### src/rtl/winograd_pkg.sv
// Shared constants and types for the Winograd F(4x4,3x3) datapath.
// The tile fetcher and the tile engine both import this package.
package winograd_pkg;

    localparam int OUT_N       = 4;
    localparam int KER_N       = 3;
    localparam int TILE_N      = OUT_N + KER_N - 1;
    localparam int TILE_STRIDE = OUT_N;
    localparam int PIX_W       = 32;

    localparam logic [2:0] SLOT_LAST = 3'(TILE_N - 1);

    typedef enum logic [1:0] {
        ST_IDLE,
        ST_FETCH,
        ST_PRESENT,
        ST_DONE
    } fetch_state_t;

    typedef logic [PIX_W-1:0] tile_t [0:TILE_N-1][0:TILE_N-1];

endpackage

### src/rtl/winograd_tile_addr_gen.sv
// Slot and tile counters for the tile fetcher: tracks (i,j) within a tile and (tr,tc) over
// the output grid, and forms pixel addresses from running row-base registers.
module winograd_tile_addr_gen
    import winograd_pkg::*;
#(
    parameter int ADDR_W = 16,
    parameter int DIM_W  = 9
) (
    input  logic              clk,
    input  logic              rst_n,
    input  logic              init,
    input  logic              slot_adv,
    input  logic              tile_adv,
    input  logic [DIM_W-1:0]  img_rows,
    input  logic [DIM_W-1:0]  img_cols,
    input  logic [ADDR_W-1:0] base_addr,
    output logic [2:0]        slot_i,
    output logic [2:0]        slot_j,
    output logic [DIM_W-1:0]  tile_r,
    output logic [DIM_W-1:0]  tile_c,
    output logic              in_range,
    output logic              last_slot,
    output logic              last_tile,
    output logic [ADDR_W-1:0] mem_addr
);

    localparam int EW = DIM_W + 1;

    logic [EW-1:0]     rows_q, cols_q, row0, col0, pix_r, pix_c;
    logic [ADDR_W-1:0] tile_base, row_base, row_step, tile_step;
    logic              last_r, last_c;

    assign pix_r     = row0 + EW'(slot_i);
    assign pix_c     = col0 + EW'(slot_j);
    assign in_range  = (pix_r < rows_q) && (pix_c < cols_q);
    assign last_slot = (slot_i == SLOT_LAST) && (slot_j == SLOT_LAST);

    // A tile row/column is the last one once its 6-wide window reaches the image edge.
    assign last_r    = (row0 + EW'(TILE_N)) >= rows_q;
    assign last_c    = (col0 + EW'(TILE_N)) >= cols_q;
    assign last_tile = last_r && last_c;

    assign row_step  = ADDR_W'(cols_q);
    assign tile_step = row_step << $clog2(TILE_STRIDE);
    assign mem_addr  = row_base + ADDR_W'(pix_c);

    always_ff @(posedge clk or negedge rst_n) begin
        if (!rst_n) begin
            rows_q    <= '0;
            cols_q    <= '0;
            row0      <= '0;
            col0      <= '0;
            slot_i    <= '0;
            slot_j    <= '0;
            tile_r    <= '0;
            tile_c    <= '0;
            tile_base <= '0;
            row_base  <= '0;
        end else if (init) begin
            rows_q    <= EW'(img_rows);
            cols_q    <= EW'(img_cols);
            row0      <= '0;
            col0      <= '0;
            slot_i    <= '0;
            slot_j    <= '0;
            tile_r    <= '0;
            tile_c    <= '0;
            tile_base <= base_addr;
            row_base  <= base_addr;
        end else begin
            if (slot_adv) begin
                if (slot_j == SLOT_LAST) begin
                    slot_j <= '0;
                    if (slot_i == SLOT_LAST) begin
                        slot_i   <= '0;
                        row_base <= tile_base;
                    end else begin
                        slot_i   <= slot_i + 3'd1;
                        row_base <= row_base + row_step;
                    end
                end else begin
                    slot_j <= slot_j + 3'd1;
                end
            end
            if (tile_adv) begin
                if (last_c) begin
                    tile_c    <= '0;
                    col0      <= '0;
                    tile_r    <= tile_r + 1'b1;
                    row0      <= row0 + EW'(TILE_STRIDE);
                    tile_base <= tile_base + tile_step;
                    row_base  <= tile_base + tile_step;
                end else begin
                    tile_c <= tile_c + 1'b1;
                    col0   <= col0 + EW'(TILE_STRIDE);
                end
            end
        end
    end

endmodule

### src/rtl/winograd_tile_fetcher.sv
// Gathers overlapping 6x6 stride-4 tiles from a row-major image in external memory,
// zero-padding past the image edge, and presents each on a valid/ready handshake.
module winograd_tile_fetcher
    import winograd_pkg::*;
#(
    parameter int DATA_W  = 32,
    parameter int ADDR_W  = 16,
    parameter int MAX_DIM = 256,
    parameter int DIM_W   = $clog2(MAX_DIM + 1)
) (
    input  logic              clk,
    input  logic              rst_n,
    input  logic              start,
    input  logic [DIM_W-1:0]  img_rows,
    input  logic [DIM_W-1:0]  img_cols,
    input  logic [ADDR_W-1:0] base_addr,
    output logic              mem_en,
    output logic [ADDR_W-1:0] mem_addr,
    input  logic [DATA_W-1:0] mem_rdata,
    output logic [DATA_W-1:0] tile_out [0:TILE_N-1][0:TILE_N-1],
    output logic              tile_valid,
    input  logic              tile_ready,
    output logic [DIM_W-1:0]  tile_row,
    output logic [DIM_W-1:0]  tile_col,
    output logic              busy,
    output logic              done,
    output logic              err
);

    fetch_state_t     state;
    logic             drain, legal, init, slot_adv, accept, tile_adv;
    logic             in_range, last_slot, last_tile;
    logic             cap_valid, cap_in;
    logic [2:0]       slot_i, slot_j, cap_i, cap_j;
    logic [DIM_W-1:0] tr, tc;

    assign legal    = (img_rows >= DIM_W'(KER_N)) && (img_rows <= DIM_W'(MAX_DIM)) &&
                      (img_cols >= DIM_W'(KER_N)) && (img_cols <= DIM_W'(MAX_DIM));
    assign init     = (state == ST_IDLE) && start && legal;
    assign slot_adv = (state == ST_FETCH) && !drain;
    assign accept   = (state == ST_PRESENT) && tile_ready;
    assign tile_adv = accept && !last_tile;
    assign mem_en   = slot_adv && in_range;

    winograd_tile_addr_gen #(
        .ADDR_W (ADDR_W),
        .DIM_W  (DIM_W)
    ) u_addr_gen (
        .clk       (clk),
        .rst_n     (rst_n),
        .init      (init),
        .slot_adv  (slot_adv),
        .tile_adv  (tile_adv),
        .img_rows  (img_rows),
        .img_cols  (img_cols),
        .base_addr (base_addr),
        .slot_i    (slot_i),
        .slot_j    (slot_j),
        .tile_r    (tr),
        .tile_c    (tc),
        .in_range  (in_range),
        .last_slot (last_slot),
        .last_tile (last_tile),
        .mem_addr  (mem_addr)
    );

    always_ff @(posedge clk or negedge rst_n) begin
        if (!rst_n) begin
            state      <= ST_IDLE;
            drain      <= 1'b0;
            tile_valid <= 1'b0;
            tile_row   <= '0;
            tile_col   <= '0;
            busy       <= 1'b0;
            done       <= 1'b0;
            err        <= 1'b0;
        end else begin
            case (state)
                ST_IDLE: begin
                    if (start) begin
                        busy <= 1'b1;
                        if (legal) begin
                            state <= ST_FETCH;
                            drain <= 1'b0;
                        end else begin
                            state <= ST_DONE;
                            done  <= 1'b1;
                            err   <= 1'b1;
                        end
                    end
                end
                ST_FETCH: begin
                    // The cycle after the last issue waits for that slot's read data to land.
                    if (drain) begin
                        state      <= ST_PRESENT;
                        tile_valid <= 1'b1;
                        tile_row   <= tr;
                        tile_col   <= tc;
                    end else if (last_slot) begin
                        drain <= 1'b1;
                    end
                end
                ST_PRESENT: begin
                    if (tile_ready) begin
                        tile_valid <= 1'b0;
                        if (last_tile) begin
                            state <= ST_DONE;
                            done  <= 1'b1;
                        end else begin
                            state <= ST_FETCH;
                            drain <= 1'b0;
                        end
                    end
                end
                ST_DONE: begin
                    state <= ST_IDLE;
                    busy  <= 1'b0;
                    done  <= 1'b0;
                    err   <= 1'b0;
                end
                default: state <= ST_IDLE;
            endcase
        end
    end

    always_ff @(posedge clk or negedge rst_n) begin
        if (!rst_n) begin
            cap_valid <= 1'b0;
            cap_in    <= 1'b0;
            cap_i     <= '0;
            cap_j     <= '0;
        end else begin
            cap_valid <= slot_adv;
            cap_in    <= in_range;
            cap_i     <= slot_i;
            cap_j     <= slot_j;
        end
    end

    // NOTE: tile storage is reset because its all-zero reset value is visible on tile_out.
    always_ff @(posedge clk or negedge rst_n) begin
        if (!rst_n) begin
            for (int i = 0; i < TILE_N; i++) begin
                for (int j = 0; j < TILE_N; j++) begin
                    tile_out[i][j] <= '0;
                end
            end
        end else if (cap_valid) begin
            tile_out[cap_i][cap_j] <= cap_in ? mem_rdata : '0;
        end
    end

endmodule
### config.mk
export PLATFORM = ihp-sg13g2
export DESIGN_NAME = winograd_tile_fetcher
export DESIGN_NICKNAME = d
export VERILOG_FILES = /design/src/rtl/winograd_pkg.sv /design/src/rtl/winograd_tile_addr_gen.sv /design/src/rtl/winograd_tile_fetcher.sv
export SDC_FILE = /design/constraint.sdc
export NUM_CORES = 2
export LEC_CHECK = 0
export BUFFER_PORTS_ARGS = -buffer_cell sg13g2_buf_2
export CAP_MARGIN = 20
export CORE_MARGIN = 17
export CORE_UTILIZATION = 50
export CTS_BUF_LIST = sg13g2_buf_16
export CTS_CLUSTER_DIAMETER = 100
export DETAILED_ROUTE_END_ITERATION = 7
export PLACE_DENSITY = 0.85
export SLEW_MARGIN = 30
export SYNTH_ARGS = -nofsm -noshare
export SYNTH_HDL_FRONTEND = slang
export SYNTH_SLANG_ARGS = --single-unit
### constraint.sdc
create_clock -name clk -period 5.5 [get_ports clk]
set_input_delay 1.1 -clock clk [delete_from_list [all_inputs] [get_ports clk]]
set_output_delay 1.1 -clock clk [all_outputs]
set_load 0.02 [all_outputs]
==> key figures <==
Run status
  – Outcome: complete, but fails checks
  – Failing checks: max-fanout violations

Floorplanning
  – Std cell rows: 114
  – Die Y: 470 um
  – Boundary Pins: 1261
  – Die W: 470 um
  – Tapcells: 0
  – Starting density of the core: 50.7%
  – Total core area: 0.188 mm2
  – Die area: 0.221 mm2

Synth
  – Compound-cell area share of the yosys netlist: 14.1%
  – Cell variety after synth: 40
  – Synth area leader: dfrbpq_1
  – Yosys reg bits: 1275
  – Commonest cells in the netlist: 1324 x nand2_1, 1280 x o21ai_1, 1275 x dfrbpq_1, 451 x buf_1, 99 x a21oi_1
  – Synth Cell Area: 0.0950 mm2
  – Xor/xnor share of the synthesized area: 1.24%
  – Syn Area/Cell: 18.7 um2
  – Synth Instances: 5082
  – Synth Net Count: 5152
  – Largest cells by area after synthesis: dfrbpq_1 66%, o21ai_1 12%, nand2_1 10%
  – Largest family of logic cells by synthesized area: compound AO/OA/AOI/OAI gates
  – Dominant synthesized flop cell: dfrbpq_1
  – Post-synthesis sequential area ratio: 65.7%
  – Mux share of post-synthesis cell area: 0.460%
  – Simple-Gate Fraction of Synth Area: 13.3%
  – Top-count cell post-synth: nand2_1
  – Synth top area share: 65.7%
  – Syn. warnings: 1

Power
  – PwrDens: 328 mW/mm2
  – Leakage: 5510 nW
  – Max VDD drop: 7.50 mV

Clocking
  – Clock latency at the later pin of the worst-skew pair: 440 ps
  – TritonCTS Buffers: 210
  – Root Driver: buf_16
  – Setup Buffers After CTS: 0
  – CTS max path bufs: 4
  – H-tree levels: 5
  – Post-CTS sizing: 0
  – CTS tree: done
  – Hold Buf Count CTS: 0
  – CTS sink cnt: 1275
  – Clk slew on worst S/H paths: 30 ps

GRT
  – Gr usage total: 17.4%
  – Initial antenna violation count: 0
  – Layer with the highest usage: Metal2
  – Grt ovf: 0
  – Global-route wire length before repair: 430000 um
  – Metal3 Usage GRT: 27.4%
  – Metal4 Use GR: 3.23%
  – Metal2 usage: 40.2%
  – Largest net degree at the start of global routing: 17
  – Vias in the first global route: 46100

STA
  – Slew Viols, Final: 0
  – Setup TNS: 0 ps
  – Finish-stage setup viols: 0
  – Max-fanout violation count: 1
  – Worst hold margin: 267 ps
  – Unrepaired setup endpoints after global routing: false
  – Clock Skews: 49.4 ps
  – Fmax: 256 MHz
  – Relative slew margins: 57.6%
  – Final min period: 3910 ps
  – Fin crit share: 71.2%
  – Slew of the pin with the lowest slew margin: 1060 ps
  – Fin. Hold Viols: 0

Worst setup path
  – Max FO, Critical Path: 8
  – Critical Path RT: 4400 ps
  – CP cell instances: buf_1 > buf_1 > nand3_1 > a21oi_1 > nand3_1 > o21ai_1 > nand4_1 > nand4_1 > nand4_1 > and2_1 > o21ai_1 > buf_2
  – Setup crit end kind: output port
  – Reg2reg end: u_addr_gen.tile_base[14]$_DFFE_PN0P_
  – CP Data Arrival Time: 2810 ps
  – Cells on worst reg2reg path: 15
  – Buffers and inverters on the worst path: 3
  – CP top delay family: simple AND/OR/NAND/NOR gates
  – Critical path origin: u_addr_gen.slot_j[2]$_DFFE_PN0P_
  – Crit path largest cell delay: 280 ps
  – CP Depth: 12
  – Startpoint Class: flip-flop
  – R2R Setup Slk: 2430 ps
  – CP most frequent cell: nand4_1
  – Reg2reg start: u_addr_gen.col0[2]$_DFFE_PN0P_
  – Critical path class: reg -> out
  – Critical Path Sink: mem_addr[14]
  – Slowest library cell on the worst path: nand4_1

Place
  – Placed cell count: 6599
  – GP Congestion: 0.643
  – PortBufs: 1260
  – Hpwl dp: 234000 um
  – Area post-placement: 0.108 mm2

Detailed routing
  – Total Wirelength: 312000 um
  – DR WL/cell: 45.8 um
  – DRT iter0 DRCs: 4945
  – Routed Antenna Nets: 0
  – Post-route DRC: 0
  – Routed vias/inst: 7.31
  – Drt first pass iters: 5
  – Vias after detailed routing: 49833

Finish
  – Area of the multi-input gates: 0.0277 mm2
  – Nets: 6881
  – Fraction of layout cells with a size suffix above 1: 22.1%
  – Sequential cell area: 0.0625 mm2
  – Syn-to-layout area delta: 23.5%
  – Cell Count, Final, Fillers Out: 6816
  – Ant diodes: 0
  – Final cell area excluding filler cells: 0.117 mm2
  – Filler cell count: 8284

Job
  – Max cap viols: 0

Hold path
  – Hold path startpoint: u_addr_gen.slot_i[2]$_DFFE_PN0P_
  – Hold WC Path Type: reg -> reg
-- metal layers --
metal	vias to the layer above	wire length, um
Metal2	24461	138000
Metal4	172	34400
Metal3	3811	137000
Metal1	21389	-
Metal5	-	2770
-- cells in the final DEF, fill, tap and decap left out, types with 7 or more instances in the layout --
| cell type | n |
|---|---|
| dfrbpq_1 | 1275 |
| a21o_1 | 11 |
| and3_1 | 9 |
| nor2b_1 | 12 |
| a221oi_1 | 26 |
| or2_1 | 10 |
| nand3b_1 | 7 |
| o21ai_1 | 1280 |
| inv_1 | 72 |
| nand2_1 | 1324 |
| a21oi_1 | 99 |
| nand3_1 | 55 |
| nor3_1 | 39 |
| buf_2 | 1268 |
| nand2b_1 | 30 |
| xnor2_1 | 64 |
| and2_1 | 25 |
| xor2_1 | 17 |
| nand4_1 | 19 |
| buf_1 | 774 |
| nor2_1 | 96 |
| mux2_1 | 23 |
| a22oi_1 | 29 |
| buf_16 | 212 |
-- area by class of cell --
cell class	instances	share of cell area (%)
clock inverters	5	0.0278
inverters	70	0.328
clock buffers	212	8.20
multi-input cells	3210	23.6
flip-flops and latches	1275	53.2
repair buffers	2044	14.6
-- worst min path at each step --
stage                               endpoint  depth (start not counted)  slack (ps)
final                     cap_i[2]$_DFF_PN0_                          0         270
after global routing      cap_i[2]$_DFF_PN0_                          0         280
after detailed placement  cap_j[2]$_DFF_PN0_                          0         250
after CTS                 cap_j[2]$_DFF_PN0_                          0         260
after global placement    cap_j[2]$_DFF_PN0_                          0         250
after floorplan           cap_i[0]$_DFF_PN0_                          0         190
-- where the power goes --
part,switching (mW),internal (mW),total [mW]
combinational,7.40,3.41,10.8
sequential,2.08,17.1,19.1
clock,2.91,5.61,8.53
-- worst reg2reg max path: stages, from the launching register on --
cell and delay [ps]:
dfrbpq_1 240, buf_1 170, buf_1 150, nand3b_1 100, a21oi_1 70, o21ai_1 250
nand4_1 160, a221oi_1 150, a221oi_1 130, nor3_2 280, and2_1 280, buf_1 240
buf_1 240, buf_1 240, a21o_1 170, a221oi_1 70
-- per-stage QoR --
| step | total power, mW | utilization, % | setup WS [ps] |
|---|---|---|---|
| after floorplan | 23.9 | - | 2690 |
| after global placement | 29.0 | 57.4 | 2070 |
| after detailed placement | 29.4 | 57.4 | 2090 |
| after CTS | 38.1 | 62.5 | 1600 |
| after global routing | 39.5 | 62.5 | 1390 |
| final | 38.5 | 62.5 | 1590 |
-- kinds of logic (layout without fill, tap and decap cells) --
group                  after synthesis  count (layout)
buffers and inverters              597            2331
XOR/XNOR                            81              81
AO/OA/AOI/OAI                     1450            1450
flip-flops                        1275            1275
multiplexers                        24              24
AND/OR/NAND/NOR                   1655            1655
-- flip-flops by register name (all words and copies together) (netlist names), 8 cells and up --
| register | cells |
|---|---|
| u_addr_gen.tile_c | 9 |
| tile_out | 1152 |
| u_addr_gen.row0 | 8 |
| u_addr_gen.tile_base | 16 |
| u_addr_gen.rows_q | 9 |
| u_addr_gen.col0 | 8 |
| u_addr_gen.row_base | 16 |
| u_addr_gen.tile_r | 9 |
| tile_col | 9 |
| tile_row | 9 |
| u_addr_gen.cols_q | 9 |
No activity file was read; power rests on OpenSTA's default activity.
